[config.mk]
export PLATFORM = asap7
export DESIGN_NAME = ov5640_init_seq_flat
export DESIGN_NICKNAME = d
export VERILOG_FILES = /design/src/rtl/ov5640_init_seq_if.sv /design/src/rtl/ov5640_init_seq.sv /design/src/flat_wrapper.sv
export SDC_FILE = /design/constraint.sdc
export NUM_CORES = 1
export LEC_CHECK = 0
export BUFFER_PORTS_ARGS = -buffer_cell BUFx2_ASAP7_75t_R
export CAP_MARGIN = 20
export CORE_UTILIZATION = 60
export CORNER = BC
export DETAILED_ROUTE_END_ITERATION = 10
export GPL_TIMING_DRIVEN = 0
export PLACE_DENSITY = 0.82
export SYNTH_ARGS = -nofsm -noshare
export SYNTH_HDL_FRONTEND = slang
export SYNTH_SLANG_ARGS = --single-unit
[constraint.sdc]
# times in ps, capacitances in fF
create_clock -name clk -period 360 [get_ports clk]
set_input_delay 72 -clock clk [delete_from_list [all_inputs] [get_ports clk]]
set_output_delay 72 -clock clk [all_outputs]
set_load 5 [all_outputs]
[src/rtl/ov5640_init_seq_if.sv]
// IIC register-engine command port: start pulse and write word out, busy back.
interface ov5640_init_seq_if;
  logic        iic_start;
  logic [31:0] iic_wdata;
  logic        iic_busy;

  modport master (output iic_start, output iic_wdata, input iic_busy);
  modport slave  (input iic_start, input iic_wdata, output iic_busy);
endinterface

[src/rtl/ov5640_init_seq.sv]
// OV5640 configuration sequencer: walks a synchronous ROM after power-up and
// issues one IIC write per entry, with ms delays, timeouts and bounded retry.
module ov5640_init_seq #(
  parameter int unsigned CLK_HZ    = 50_000_000,
  parameter int unsigned ADDR_W    = 8,
  parameter int unsigned ACK_WAIT  = 16,
  parameter int unsigned BUSY_TO   = 1_000_000,
  parameter int unsigned MAX_RETRY = 3
) (
  input  logic                  clk,
  input  logic                  rst,
  input  logic                  power_done,
  input  logic                  re_init,
  output logic [ADDR_W-1:0]     rom_addr,
  input  logic [31:0]           rom_data,
  ov5640_init_seq_if.master     iic,
  output logic                  init_done,
  output logic                  init_err,
  output logic [ADDR_W-1:0]     err_addr
);

  localparam int unsigned MS_CYC   = (CLK_HZ / 1000 > 0) ? CLK_HZ / 1000 : 1;
  localparam int unsigned WAIT_MAX = (ACK_WAIT > BUSY_TO) ? ACK_WAIT : BUSY_TO;
  localparam int unsigned WAIT_W   = $clog2(WAIT_MAX) + 1;
  localparam int unsigned PRE_W    = $clog2(MS_CYC) + 1;
  localparam int unsigned MS_W     = 17;
  localparam int unsigned RTY_W    = $clog2(MAX_RETRY) + 1;

  localparam logic [WAIT_W-1:0] ACK_LAST  = WAIT_W'(ACK_WAIT - 1);
  localparam logic [WAIT_W-1:0] BUSY_LAST = WAIT_W'(BUSY_TO - 1);
  localparam logic [PRE_W-1:0]  PRE_LAST  = PRE_W'(MS_CYC - 1);
  localparam logic [RTY_W-1:0]  RTY_MAX   = RTY_W'(MAX_RETRY);

  typedef enum logic [3:0] {
    S_IDLE, S_FETCH, S_LATCH, S_ISSUE, S_WAIT_ACK,
    S_WAIT_BUSY, S_DELAY, S_NEXT, S_DONE, S_ERROR
  } state_t;

  state_t              state_q, state_d;
  logic [ADDR_W-1:0]   rom_addr_q, rom_addr_d;
  logic                iic_start_q, iic_start_d;
  logic [31:0]         iic_wdata_q, iic_wdata_d;
  logic                init_done_q, init_done_d;
  logic                init_err_q, init_err_d;
  logic [ADDR_W-1:0]   err_addr_q, err_addr_d;
  logic [31:0]         entry_q, entry_d;
  logic [WAIT_W-1:0]   wait_cnt_q, wait_cnt_d;
  logic [RTY_W-1:0]    retry_q, retry_d;
  logic [PRE_W-1:0]    pre_q, pre_d;
  logic [MS_W-1:0]     ms_q, ms_d;
  logic                timeout;

  // Next-state and registered-output logic for the sequencer.
  always_comb begin
    state_d     = state_q;
    rom_addr_d  = rom_addr_q;
    iic_start_d = 1'b0;
    iic_wdata_d = iic_wdata_q;
    init_done_d = init_done_q;
    init_err_d  = init_err_q;
    err_addr_d  = err_addr_q;
    entry_d     = entry_q;
    wait_cnt_d  = wait_cnt_q;
    retry_d     = retry_q;
    pre_d       = pre_q;
    ms_d        = ms_q;
    timeout     = 1'b0;

    if (state_q != S_IDLE && !power_done) begin
      // Power loss aborts everything; the table reruns from 0 when it returns.
      state_d     = S_IDLE;
      rom_addr_d  = '0;
      iic_wdata_d = '0;
      init_done_d = 1'b0;
      init_err_d  = 1'b0;
      err_addr_d  = '0;
      entry_d     = '0;
      wait_cnt_d  = '0;
      retry_d     = '0;
      pre_d       = '0;
      ms_d        = '0;
    end else begin
      unique case (state_q)
        S_IDLE: begin
          if (power_done) begin
            state_d    = S_FETCH;
            rom_addr_d = '0;
          end
        end
        S_FETCH: state_d = S_LATCH;
        S_LATCH: begin
          entry_d    = rom_data;
          wait_cnt_d = '0;
          pre_d      = '0;
          ms_d       = MS_W'(rom_data[15:0]);
          if (rom_data[31:24] == 8'hFF) begin
            state_d     = S_DONE;
            init_done_d = 1'b1;
          end else if (rom_data[31:24] == 8'hFE) begin
            state_d = S_DELAY;
          end else begin
            state_d = S_ISSUE;
          end
        end
        S_ISSUE: begin
          if (!iic.iic_busy) begin
            iic_start_d = 1'b1;
            iic_wdata_d = entry_q;
            wait_cnt_d  = '0;
            state_d     = S_WAIT_ACK;
          end else if (wait_cnt_q == BUSY_LAST) begin
            timeout = 1'b1;
          end else begin
            wait_cnt_d = wait_cnt_q + WAIT_W'(1);
          end
        end
        S_WAIT_ACK: begin
          if (iic.iic_busy) begin
            wait_cnt_d = '0;
            state_d    = S_WAIT_BUSY;
          end else if (wait_cnt_q == ACK_LAST) begin
            timeout = 1'b1;
          end else begin
            wait_cnt_d = wait_cnt_q + WAIT_W'(1);
          end
        end
        S_WAIT_BUSY: begin
          if (!iic.iic_busy) begin
            state_d = S_NEXT;
          end else if (wait_cnt_q == BUSY_LAST) begin
            timeout = 1'b1;
          end else begin
            wait_cnt_d = wait_cnt_q + WAIT_W'(1);
          end
        end
        S_DELAY: begin
          if (ms_q == '0) begin
            state_d = S_NEXT;
          end else if (pre_q == PRE_LAST) begin
            pre_d = '0;
            ms_d  = ms_q - MS_W'(1);
          end else begin
            pre_d = pre_q + PRE_W'(1);
          end
        end
        S_NEXT: begin
          retry_d = '0;
          if (rom_addr_q == '1) begin
            state_d     = S_DONE;
            init_done_d = 1'b1;
          end else begin
            rom_addr_d = rom_addr_q + ADDR_W'(1);
            state_d    = S_FETCH;
          end
        end
        S_DONE, S_ERROR: begin
          if (re_init) begin
            state_d     = S_FETCH;
            rom_addr_d  = '0;
            init_done_d = 1'b0;
            init_err_d  = 1'b0;
            retry_d     = '0;
          end
        end
        default: state_d = S_IDLE;
      endcase

      // Shared timeout handling for ISSUE, WAIT_ACK and WAIT_BUSY.
      if (timeout) begin
        if (retry_q < RTY_MAX) begin
          retry_d    = retry_q + RTY_W'(1);
          wait_cnt_d = '0;
          state_d    = S_ISSUE;
        end else begin
          state_d    = S_ERROR;
          init_err_d = 1'b1;
          err_addr_d = rom_addr_q;
        end
      end
    end
  end

  // State and output registers with asynchronous reset.
  always_ff @(posedge clk or posedge rst) begin
    if (rst) begin
      state_q     <= S_IDLE;
      rom_addr_q  <= '0;
      iic_start_q <= 1'b0;
      iic_wdata_q <= '0;
      init_done_q <= 1'b0;
      init_err_q  <= 1'b0;
      err_addr_q  <= '0;
      entry_q     <= '0;
      wait_cnt_q  <= '0;
      retry_q     <= '0;
      pre_q       <= '0;
      ms_q        <= '0;
    end else begin
      state_q     <= state_d;
      rom_addr_q  <= rom_addr_d;
      iic_start_q <= iic_start_d;
      iic_wdata_q <= iic_wdata_d;
      init_done_q <= init_done_d;
      init_err_q  <= init_err_d;
      err_addr_q  <= err_addr_d;
      entry_q     <= entry_d;
      wait_cnt_q  <= wait_cnt_d;
      retry_q     <= retry_d;
      pre_q       <= pre_d;
      ms_q        <= ms_d;
    end
  end

  assign rom_addr      = rom_addr_q;
  assign iic.iic_start = iic_start_q;
  assign iic.iic_wdata = iic_wdata_q;
  assign init_done     = init_done_q;
  assign init_err      = init_err_q;
  assign err_addr      = err_addr_q;

endmodule

[src/flat_wrapper.sv]
// flat-port wrapper written by rule: the top's interface ports become plain ports
module ov5640_init_seq_flat 
#(
  parameter int unsigned CLK_HZ    = 50_000_000,
  parameter int unsigned ADDR_W    = 8,
  parameter int unsigned ACK_WAIT  = 16,
  parameter int unsigned BUSY_TO   = 1_000_000,
  parameter int unsigned MAX_RETRY = 3
)
  (clk, rst, power_done, re_init, rom_addr, rom_data, init_done, init_err, err_addr, iic_iic_start, iic_iic_wdata, iic_iic_busy);
  ov5640_init_seq_if iic_i ();
  input  logic clk;
  input  logic rst;
  input  logic power_done;
  input  logic re_init;
  output logic [ADDR_W-1:0] rom_addr;
  input  logic [31:0] rom_data;
  output logic init_done;
  output logic init_err;
  output logic [ADDR_W-1:0] err_addr;
  output wire logic [$bits(iic_i.iic_start)-1:0] iic_iic_start;
  output wire logic [$bits(iic_i.iic_wdata)-1:0] iic_iic_wdata;
  input wire logic [$bits(iic_i.iic_busy)-1:0] iic_iic_busy;
  assign iic_iic_start = iic_i.iic_start;
  assign iic_iic_wdata = iic_i.iic_wdata;
  assign iic_i.iic_busy = iic_iic_busy;
  ov5640_init_seq #(.CLK_HZ(CLK_HZ), .ADDR_W(ADDR_W), .ACK_WAIT(ACK_WAIT), .BUSY_TO(BUSY_TO), .MAX_RETRY(MAX_RETRY)) u_core (.clk(clk), .rst(rst), .power_done(power_done), .re_init(re_init), .rom_addr(rom_addr), .rom_data(rom_data), .iic(iic_i), .init_done(init_done), .init_err(init_err), .err_addr(err_addr));
endmodule
After elaboration in Yosys (flattened, before gate mapping) --
Index checks and enable logic that the tools add are counted.
Storage, ports and cells: output and inout bits 51, input port bits 37, register bits 145, logic and storage cells 135
Operators by class: order comparisons 1, muxes and demuxes 67, reduce and logical (&&, ||, !) cells 20, add/subtract/negate cells 5, eq/ne operators 30
Operator list (number):
- $mux 21 | 8
- $mux 32 | 5
- $mux 17 | 6
- $pmux 21 s4 | 1
- $pmux 17 s2 | 2
- $mux 8 | 7
- $mux 4 | 11
- $pmux 4 s9 | 1
- $eq 8x8->1 const B | 3
- $pmux 8 s3 | 1
- $add 21x1->21 const B | 1
- $eq 21x20->1 const B | 1
- $eq 21x4->1 const B | 1
- $ne 4x2->1 const B | 5
- $add 17x1->17 const B | 1
- $eq 17x16->1 const B | 1
- $logic_not 17->1 | 1
- $mux 1 | 17
- $sub 17x1->17 const B | 1
- $eq 4x3->1 const B | 4
- $mux 3 | 5
- $ne 3x2->1 const B | 4
- $reduce_bool 4->1 | 3
- $ne 3x1->1 const B | 3
- 21 further kinds | 30

Depth between registers and ports, before layout --
Gate-level depths: netlist (run 1).
depth in word-level cells 7, depth in mapped cells 10, mapped depth without buffers 7

Worst setup path before layout (run 1) --
Ideal clock, no wire load.
kind input port to flip-flop, start input port power_done, end register u_core.pre_q[7], slack 103.0 ps, stages on the path 8, buffers on the path 2, arrival time 242.3 ps, cell sequence BUFx2 AOI21x1 NOR2x1 OAI21x1 NAND2x1 BUFx3 OAI21x1 OA21x2
Between the ends: cells in the longest elaborated chain, start to end 4, elaborated cells on any way between the ends 6, classes of those cells eq/ne (1); mux (1); reduce/logical (4)
RTL lines:
- start, declared | RTL line flat_wrapper.sv:14 | input logic power_done;
- $logic_not 1->1 (*) | RTL line ov5640_init_seq.sv:69 | if (state_q != S_IDLE && !power_done) begin
- $logic_and 1x1->1 (*) | RTL line ov5640_init_seq.sv:69
- $ne 3x2->1 (no source line) / $reduce_bool 3->1 (equally long branches)
- $reduce_and 2->1 (no source line)
- end signal, assigned | RTL line ov5640_init_seq.sv:209 | pre_q <= pre_d;
- end, declared | RTL line ov5640_init_seq.sv:49 | logic [PRE_W-1:0] pre_q, pre_d;
Every way passes the cells marked *; elsewhere a longest branch is shown, timed or not. A chain may end at the register's enable or synchronous reset.

Final worst setup path (run 1) --
start register u_core.state_q[1], end register u_core.pre_q[7]
Between the ends: cells in the longest elaborated chain, start to end 4, elaborated cells on any way between the ends 9, classes of those cells eq/ne (3); mux (2); reduce/logical (4)
RTL lines:
- start, declared | RTL line ov5640_init_seq.sv:39 | state_t state_q, state_d;
- start signal, assigned | RTL line ov5640_init_seq.sv:199 | state_q <= state_d;
- $reduce_bool 4->1 | RTL line ov5640_init_seq.sv:69
- $logic_and 1x1->1 | RTL line ov5640_init_seq.sv:69
- $ne 3x2->1 (no source line) / $reduce_bool 3->1 (equally long branches)
- $reduce_and 2->1 (no source line)
Several ways; a longest one is shown, not always the timed one.

==> impl_metrics.yaml, run 1 <==
drt:
  wl_m4_microns: 300
  wl_m2_microns: 810
  wl_microns: 2330
  post-route-drc-count: 0
  wire_per_inst_microns: 2.05
  vias: 8443
  dr.pass1.iters: 4
  initialDrtViolationCount: 247
  dr_wl_m3_microns: 1170
  ant_nets: 0
  via_per_inst: 7.43
layout:
  n_antenna_cell: 0
  fin_cells: 1136
  final_util: 0.735
  nets: 1060
  area_growth_pct: 19.9
  fin_area_sq_um: 136
  final_layout_size_suffix_gt1_frac: 0.276
  mostFrequentLayoutCells: "145 x DFFASRHQNx1, 145 x TIEHIx1, 126 x INVx1, 119 x BUFx2, 60 x OA21x2"
cts:
  cts_hold_buf: 0
  cts_resized: 0
  clock_sinks: 145
  clock_path_buffers: 2
  cts-root-buf: "BUFx4"
  cts_buffers: 17
  clkTransAtPathRegs_ps: 14
  postCtsSetupBuffers: 0
  clkLatencyLatePin_ps: 64
  htree_levels: 4
  cts_tree: "done"
floorplan:
  die_y_microns: 15.7
  die-area_sq_um: 247
  fp.coreArea_sq_um: 184
  rows: 50
  initial_core_util: 0.613
  ios: 88
  die_x_microns: 15.7
critical_path:
  crit_buf_inv: 4
  critical-path-top-delay-family: "buffers and inverters"
  r2r_slack_ps: 80
  crit_required_ps: 408
  cp_max_fo: 10
  critPathCaptureType: "flop"
  cp.arrival_ps: 328
  max_stage_delay_ps: 48
  path_class: "flop to flop"
  slowest_stage: "DFFASRHQNx1"
  cp_cell_sequence: "INVx1 -> AND4x1 -> BUFx3 -> AND2x2 -> OA21x2 -> BUFx5 -> NAND2x1 -> BUFx3 -> OAI21x1 -> OA21x2"
  startpoint_type: "flop"
timing:
  fin_hold_ws_ps: 22.9
  fin_skew_ps: 4.42
  worstMarginPinSlew_ps: 108
  period_needed_ps: 280
  finalCritPeriodShare: 0.779
  final_hold_viol_count: 0
  rsz0062_at_grt: "false"
  finalMaxSlewViolations: 0
  setup_viol: 0
  slew_headroom: 0.662
  fmax_mhz: 3570
placement:
  gp_congestion: 0.573
  dp.cells: 1104
  dpl.hpwl_microns: 1700
  placed_area_sq_um: 129
  port_buffers: 86
flow_run:
  maxCapViolCount: 0
logic_synthesis:
  ys_seq_elements: 145
  synthCells: 772
  synth_top_area_frac: 0.486
  ys_top_cells_by_area: "DFFASRHQNx1 49%, OAI22x1 6.6%, OA21x2 5.4%"
  syn-cell-area_sq_um: 113
  yosysSeqAreaShare: 0.486
  yosysUniqueCellTypes: 36
  synth_top_cell_by_area: "DFFASRHQNx1"
  postSynthAreaPerCell_sq_um: 0.146
  ys_warn_count: 1
power:
  ir_worst_vdd_mv: 4.95
  finalPower_mw: 2.20
  power.leakage_nw: 61.9
  cellPowerDensity_nw_per_um2: 16200
global_routing:
  track_usage: 0.116
  overflow: 0
  grt_pass1_vias: 7681
  grt_pass1_wl_microns: 3740
  grt_max_degree: 62
run_status:
  status: "finished clean"
worst_hold_path:
  hold_path_class: "primary input to flop"
-- state kept, by name, summed over array words and instances, names as in the netlist --
register / flops
u_core.wait_cnt_q: 21
u_core.err_addr: 8
u_core.entry_q: 32
u_core.retry_q: 3
u_core.pre_q: 17
u_core.init_err: 1
u_core.rom_addr: 8
u_core.ms_q: 17
u_core.state_q: 4
u_core.init_done: 1
u_core.iic.iic_start: 1
u_core.iic.iic_wdata: 32
-- final cells by class --
cell class,count,area (sq um)
Sequential cell,145,55.0
Timing Repair Buffer,88,6.91
Fill cell,946,48.8
Inverter,127,5.58
Tap cell,100,2.92
Tie cell,145,6.34
Clock buffer,19,3.78
Buffer,46,3.81
Multi-Input combinational cell,453,48.7
Clock inverter,13,2.62
-- synth_stat cells, drive strengths merged --
cell / instances
AOI22: 5
AND4: 18
OAI21: 27
OR3: 25
AOI21: 15
AO32: 43
OA22: 1
NAND2: 23
AND5: 6
INV: 127
NOR2: 28
AO21: 40
XNOR2: 6
OA21: 60
OAI22: 51
AND3: 31
DFFASRHQN: 145
AO22: 1
OR5: 8
AND2: 25
OR4: 22
OA211: 4
OA31: 2
OR2: 12
TIEHI: 1
BUF: 46
-- logic make-up (layout without fill, tap and decap cells) --
kind of cell    count (synthesis)  count (layout)  synth area share
simple gates                  198             198             0.166
other cells                     1             145          0.000387
xor+xnor                        6               6           0.00851
buf+inv                       173             293            0.0828
flops                         145             145             0.486
compound gates                249             249             0.256
-- metrics by stage --
stage	TNS [ps]	setup slack (ps)
after floorplan	0	16.8
after global placement	-8754	-70.3
after detailed placement	0	64.1
after CTS	0	81.6
after global routing	0	71.5
final	0	79.6
-- layer usage --
| layer | vias to the layer above | track usage | part of all wire |
|---|---|---|---|
| M7 | - | 0 | 0 |
| M6 | 0 | 0 | 0 |
| M5 | 0 | 0.0267 | 0.021 |
| M4 | 58 | 0.0353 | 0.13 |
| M3 | 603 | 0.234 | 0.50 |
| M2 | 4695 | 0.276 | 0.35 |
| M1 | 3087 | - | - |
-- final timing paths --
check	cells past startpoint	end	start
max	10	u_core.pre_q[7]	u_core.state_q[1]
min	2	u_core.entry_q[20]	rom_data[20]
max reg2reg	10	u_core.pre_q[7]	u_core.state_q[1]
min reg2reg	1	u_core.iic.iic_wdata[23]	u_core.entry_q[23]
max in group asynchronous	3	u_core.ms_q[11]	rst
min in group asynchronous	2	u_core.iic.iic_wdata[21]	rst
-- where the power goes --
group	total [mW]	internal (mW)	switching [mW]	leakage (nW)
logic	0.914	0.395	0.519	42.4
clock network	0.608	0.322	0.285	4.68
registers	0.677	0.564	0.113	14.8
total	2.20	1.28	0.917	61.9
Note: power is estimated with default switching activity, not from simulation.
==> inputs of run 2 (changes only) <==
--- a/config.mk
+++ b/config.mk
@@ -5,13 +5,14 @@
 export SDC_FILE = /design/constraint.sdc
 export NUM_CORES = 1
 export LEC_CHECK = 0
+export ABC_AREA = 1
 export BUFFER_PORTS_ARGS = -buffer_cell BUFx2_ASAP7_75t_R
 export CAP_MARGIN = 20
-export CORE_UTILIZATION = 60
+export CORE_UTILIZATION = 55
 export CORNER = BC
 export DETAILED_ROUTE_END_ITERATION = 10
 export GPL_TIMING_DRIVEN = 0
-export PLACE_DENSITY = 0.82
+export PLACE_DENSITY = 0.79
 export SYNTH_ARGS = -nofsm -noshare
 export SYNTH_HDL_FRONTEND = slang
 export SYNTH_SLANG_ARGS = --single-unit
==> constraint.sdc (replaced) <==
# times in ps, capacitances in fF
create_clock -name clk -period 250 [get_ports clk]
set_input_delay 50 -clock clk [delete_from_list [all_inputs] [get_ports clk]]
set_output_delay 50 -clock clk [all_outputs]
set_load 5 [all_outputs]
==> impl_metrics.yaml, run 2 <==
timing:
  final_hold_viol_count: 0
  setup_viol: 19
  fin_hold_ws_ps: 1.90
  finalCritPeriodShare: 1.01
  fmax_mhz: 3940
  fin_skew_ps: 4.77
  fin_ws_ps: -3.55
  rsz0062_at_grt: "true"
  period_needed_ps: 254
  slew_headroom: 0.565
  finalMaxSlewViolations: 0
  worstMarginPinSlew_ps: 139
cts:
  clkLatencyLatePin_ps: 63
  clkTransAtPathRegs_ps: 15
  cts_buffers: 17
  cts-root-buf: "BUFx4"
  clock_sinks: 145
  cts_tree: "done"
  clock_path_buffers: 2
  htree_levels: 4
power:
  ir_worst_vdd_mv: 9.58
  cellPowerDensity_nw_per_um2: 21900
  power.leakage_nw: 82.7
critical_path:
  crit_required_ps: 297
  cp_max_fo: 4
  cp.arrival_ps: 301
  cp_cell_sequence: "NAND2x2 -> NOR2x1 -> NAND2x1 -> NOR3x2 -> NAND3x2 -> NOR3x1 -> OAI21x1 -> BUFx2 -> BUFx3 -> AOI21x1 -> NOR2x1"
  critical-path-top-delay-family: "simple AND/OR/NAND/NOR gates"
  critPathCaptureType: "flop"
  slowest_stage: "DFFASRHQNx1"
  crit_buf_inv: 2
  cpMostUsedCell: "NOR2x1"
  max_stage_delay_ps: 52
  startpoint_type: "flop"
  path_class: "flop to flop"
logic_synthesis:
  synth_compound_area_frac: 0.194
  synth.most_common_cell: "INVx1"
  synthFlopType: "DFFASRHQNx1"
  synth_commonest_cells: "173 x INVx1, 145 x DFFASRHQNx1, 107 x NAND2x1"
  synth-simple-area-share: 0.258
  ys_warn_count: 1
  synth_top_area_frac: 0.423
  synth_xor_area_frac: 0.0370
  synthArstFlopShare: 1.00
  ys_top_cells_by_area: "DFFASRHQNx1 42%, NAND2x1 7.2%, INVx1 5.8%"
  postSynthAreaPerCell_sq_um: 0.139
  ys_seq_elements: 145
  synthCells: 933
  yosysSeqAreaShare: 0.423
  synthAdderAreaFrac: 0
  synth_top_cell_by_area: "DFFASRHQNx1"
  yosysUniqueCellTypes: 43
  syn-cell-area_sq_um: 130
  synth_comb_area_leader: "simple AND/OR/NAND/NOR gates"
drt:
  dr.pass1.iters: 4
  vias: 9268
  wire_per_inst_microns: 1.91
  post-route-drc-count: 0
  ant_nets: 0
  via_per_inst: 6.78
  wl_microns: 2610
  initialDrtViolationCount: 226
floorplan:
  ios: 88
  die-area_sq_um: 302
  fp.coreArea_sq_um: 232
  initial_core_util: 0.561
  die_y_microns: 17.4
  die_x_microns: 17.4
  rows: 56
worst_hold_path:
  hold_path_class: "primary input to flop"
layout:
  multi_input_area_sq_um: 64.6
  nets: 1279
  final_layout_size_suffix_gt1_frac: 0.288
  regArea_sq_um: 55.0
  area_growth_pct: 23.4
  final_common_cell: "INVx1"
  n_antenna_cell: 0
  fill_cells: 1152
  final_util: 0.692
  mostFrequentLayoutCells: "167 x INVx1, 145 x DFFASRHQNx1, 145 x TIEHIx1, 118 x BUFx2, 97 x NAND2x1"
  fin_cells: 1367
global_routing:
  overflow: 0
  track_usage: 0.104
  grt_pass1_wl_microns: 4120
  grt_pass1_vias: 8432
  grt_max_degree: 57
run_status:
  status: "finished with violations"
  violations: "negative setup slack"
placement:
  gp_congestion: 0.579
  dp.cells: 1278
  port_buffers: 87
  dpl.hpwl_microns: 1880
flow_run:
  maxCapViolCount: 0
==> run 2: cell types whose count changed after synthesis, sizes merged, moves of 13 or more <==
| cell | delta |
|---|---|
| INV | +55 |
| NOR2 | +62 |
| NAND2 | +111 |
| OR3 | -22 |
| OAI21 | +21 |
| OAI22 | -42 |
| OA21 | -40 |
| OR4 | -13 |
| AOI21 | +21 |
| NAND3 | +24 |
| AO21 | -15 |
| XOR2 | +27 |
| AO22 | +35 |
| AND4 | -14 |
==> run 2: final cells by class <==
type,instances,share of cell area
buffer,37,0.0226
clock buffer,18,0.0221
clock inverter,14,0.0227
inverter,182,0.0516
multi-input combinational,568,0.402
sequential,145,0.342
tap,112,0.0203
tie,145,0.0395
timing repair buffer,146,0.0762
==> run 2: report_power, final <==
group | switching, mW | internal [mW] | leakage [nW] | total, mW
clock network | 0.434 | 0.446 | 4.68 | 0.880
logic | 1.05 | 0.675 | 63.2 | 1.72
registers | 0.0998 | 0.811 | 14.8 | 0.911
==> run 2: layer usage <==
| layer | vias up | track usage | wire (microns) |
|---|---|---|---|
| M7 | - | 0 | 0 |
| M6 | 0 | 0 | 0 |
| M5 | 0 | 0.0203 | 50 |
| M4 | 60 | 0.0248 | 276 |
| M3 | 568 | 0.212 | 1340 |
| M2 | 5148 | 0.250 | 942 |
| M1 | 3492 | - | - |
==> run 2: logic make-up after synthesis <==
| family | count (synthesis) |
|---|---|
| AO/OA/AOI/OAI | 216 |
| XOR/XNOR | 30 |
| buffers and inverters | 219 |
| flip-flops | 145 |
| other | 1 |
| AND/OR/NAND/NOR | 322 |
==> run 2: repair_timing <==
item / CTS / global route
endpoints found under the hold margin: 4 / 3
setup endpoints to repair: 54 / 54
cloned: 0 / 4
gates resized for setup: 9 / 35
hold buffers: 4 / 3
setup buffers: 13 / 33
pin swaps: 12 / 21
==> run 2: final timing paths <==
path,start,cells after the start,endpoint,slack [ps]
hold reg to reg,u_core.rom_addr[5],1,u_core.err_addr[5],37
min in group asynchronous,rst,2,u_core.pre_q[7],15
max in group asynchronous,rst,4,u_core.entry_q[18],118
hold / removal,rom_data[4],2,u_core.entry_q[4],2
setup / recovery,u_core.ms_q[4],11,u_core.ms_q[16],-4
setup reg to reg,u_core.ms_q[4],11,u_core.ms_q[16],-4
==> run 2: per-stage QoR <==
stage | setup WS [ps] | power, mW | TNS (ps) | area [sq um]
after floorplan | 2.13 | 2.25 | 0 | 136
after global placement | -19.1 | 2.42 | -497 | 146
after detailed placement | -20.1 | 2.44 | -546 | 147
after CTS | -0.0367 | 3.35 | -0.0367 | 155
after global routing | -10.3 | 3.62 | -269 | 161
final | -3.55 | 3.51 | -28.3 | 161
==> run 2: worst reg2reg max path, stage by stage (launching register included) <==
cell,delay [ps]
DFFASRHQNx1,52
NAND2x2,19
NOR2x1,11
NAND2x1,19
NOR3x2,16
NAND3x2,20
NOR3x1,17
OAI21x1,25
BUFx2,24
BUFx3,17
AOI21x1,8
NOR2x1,9
==> inputs of run 3 (changes only) <==
--- a/config.mk
+++ b/config.mk
@@ -5,14 +5,14 @@
 export SDC_FILE = /design/constraint.sdc
 export NUM_CORES = 1
 export LEC_CHECK = 0
-export ABC_AREA = 1
+export ABC_AREA = 0
 export BUFFER_PORTS_ARGS = -buffer_cell BUFx2_ASAP7_75t_R
 export CAP_MARGIN = 20
-export CORE_UTILIZATION = 55
+export CORE_UTILIZATION = 54
 export CORNER = BC
 export DETAILED_ROUTE_END_ITERATION = 10
 export GPL_TIMING_DRIVEN = 0
-export PLACE_DENSITY = 0.79
+export PLACE_DENSITY = 0.78
 export SYNTH_ARGS = -nofsm -noshare
 export SYNTH_HDL_FRONTEND = slang
 export SYNTH_SLANG_ARGS = --single-unit
==> impl_metrics.yaml, run 3 (same netlist as run 1, synthesis figures left out) <==
global_routing:
  grt_pass1_vias: 7768
  track_usage: 0.108
  grt_max_degree: 54
  grt_pass1_wl_microns: 3810
  overflow: 0
layout:
  area_growth_pct: 25.2
  final_layout_size_suffix_gt1_frac: 0.313
  fill_cells: 1065
  nets: 1107
  n_antenna_cell: 0
  mostFrequentLayoutCells: "145 x DFFASRHQNx1, 145 x TIEHIx1, 124 x INVx1, 115 x BUFx2, 60 x OA21x2"
timing:
  fin_skew_ps: 4.40
  setup_viol: 11
  finalMaxSlewViolations: 0
  worstMarginPinSlew_ps: 137
  period_needed_ps: 251
  finalCritPeriodShare: 1.01
  slew_headroom: 0.572
  rsz0062_at_grt: "true"
  fin_ws_ps: -1.48
  fmax_mhz: 3980
  final_hold_viol_count: 0
  setup-tns-final_ps: -7.79
floorplan:
  rows: 53
  fp.coreArea_sq_um: 206
  die-area_sq_um: 271
  ios: 88
  die_x_microns: 16.5
  die_y_microns: 16.5
  initial_core_util: 0.548
placement:
  gp_congestion: 0.575
  dpl.hpwl_microns: 1680
  port_buffers: 86
drt:
  post-route-drc-count: 0
  wl_m4_microns: 310
  dr_wl_m3_microns: 1170
  vias: 8652
  wl_microns: 2380
  via_per_inst: 7.28
  dr.pass1.iters: 4
  wire_per_inst_microns: 2.00
  initialDrtViolationCount: 313
  wl_m2_microns: 842
  ant_nets: 0
worst_hold_path:
  hold_path_class: "primary input to flop"
cts:
  cts-root-buf: "BUFx4"
  cts_tree: "done"
  cts_buffers: 17
  clock_path_buffers: 2
  clkTransAtPathRegs_ps: 14
  htree_levels: 4
  clock_sinks: 145
  clkLatencyLatePin_ps: 63
critical_path:
  max_stage_delay_ps: 53
  cp.arrival_ps: 308
  cp_cell_sequence: "BUFx3 -> XNOR2x2 -> OR4x1 -> OR3x1 -> AO21x2 -> OR2x2 -> AND2x4 -> BUFx6f -> OA21x2"
  startpoint_type: "flop"
  cp_max_fo: 7
  r2r_slack_ps: -1
  path_class: "flop to flop"
  slowest_stage: "DFFASRHQNx1"
  crit_required_ps: 307
  critPathCaptureType: "flop"
run_status:
  status: "finished with violations"
  violations: "negative setup slack"
power:
  cellPowerDensity_nw_per_um2: 23600
  finalPower_mw: 3.34
  ir_worst_vdd_mv: 8.37
  power.leakage_nw: 69.5
flow_run:
  maxCapViolCount: 0
run 3: repair_timing:
| action | 4_1_cts | 5_1_grt |
|---|---|---|
| hold buffers | 1 | 1 |
| endpoints found under the setup margin | 64 | 49 |
| hold endpoints to repair | 1 | 1 |
| pin swaps | 9 | 8 |
| cloned | 1 | 2 |
| gates resized for setup | 17 | 13 |
| setup buffers | 29 | 14 |
run 3: through the flow:
| step | util | setup WS [ps] | instance area, sq um | cells | hold WS, ps |
|---|---|---|---|---|---|
| after floorplan | - | 0.463 | 119 | 916 | 34.9 |
| after CTS | 0.677 | 0.638 | 140 | 1173 | 0.589 |
| final | 0.686 | -1.48 | 142 | 1189 | 2.59 |
| after global placement | 0.625 | -18.1 | 129 | 1108 | 36.0 |
| after detailed placement | 0.628 | -18.5 | 130 | 1110 | 36.6 |
| after global routing | 0.686 | -2.64 | 142 | 1189 | 0.0584 |
run 3: final timing paths:
path / start / endpoint / cells after the start
max: u_core.state_q[2] / u_core.wait_cnt_q[20] / 9
min: rom_data[21] / u_core.entry_q[21] / 2
max reg2reg: u_core.state_q[2] / u_core.wait_cnt_q[20] / 9
min reg2reg: u_core.entry_q[16] / u_core.iic.iic_wdata[16] / 1
max in group asynchronous: rst / u_core.entry_q[12] / 3
min in group asynchronous: rst / u_core.wait_cnt_q[18] / 2
run 3: power breakdown:
part           internal, mW  switching, mW  total, mW
Combinational         0.669          0.799       1.47
Clock                 0.480          0.428      0.909
Sequential            0.813          0.146      0.959
Total                  1.96           1.37       3.34
run 3: per-layer routing:
layer	vias to the layer above	part of all wire	global-route usage
M1	3182	-	-
M2	4815	0.35	0.262
M3	609	0.49	0.215
M4	46	0.13	0.0290
M5	0	0.024	0.0269
M6	0	0	0
M7	-	0	0
run 3: worst max-delay path, delay by kind of cell, from the launching register on:
family,cells,cell delay [ps]
and+or+nand+nor,4,94
xor gates and xnor gates,1,26
AOI/OAI and AO/OA,2,36
buffers and inverters,2,33
DFF,1,53
run 3: cell type report:
| cell class | instances | area [sq um] | share of cell area |
|---|---|---|---|
| clock inverter | 13 | 3.19 | 0.0226 |
| buffer | 45 | 4.21 | 0.0298 |
| tap | 106 | 3.09 | 0.0218 |
| tie | 145 | 6.34 | 0.0448 |
| multi-input combinational | 454 | 49.1 | 0.347 |
| timing repair buffer | 135 | 11.2 | 0.0789 |
| sequential | 145 | 55.0 | 0.388 |
| inverter | 127 | 5.61 | 0.0397 |
| clock buffer | 19 | 3.83 | 0.0271 |
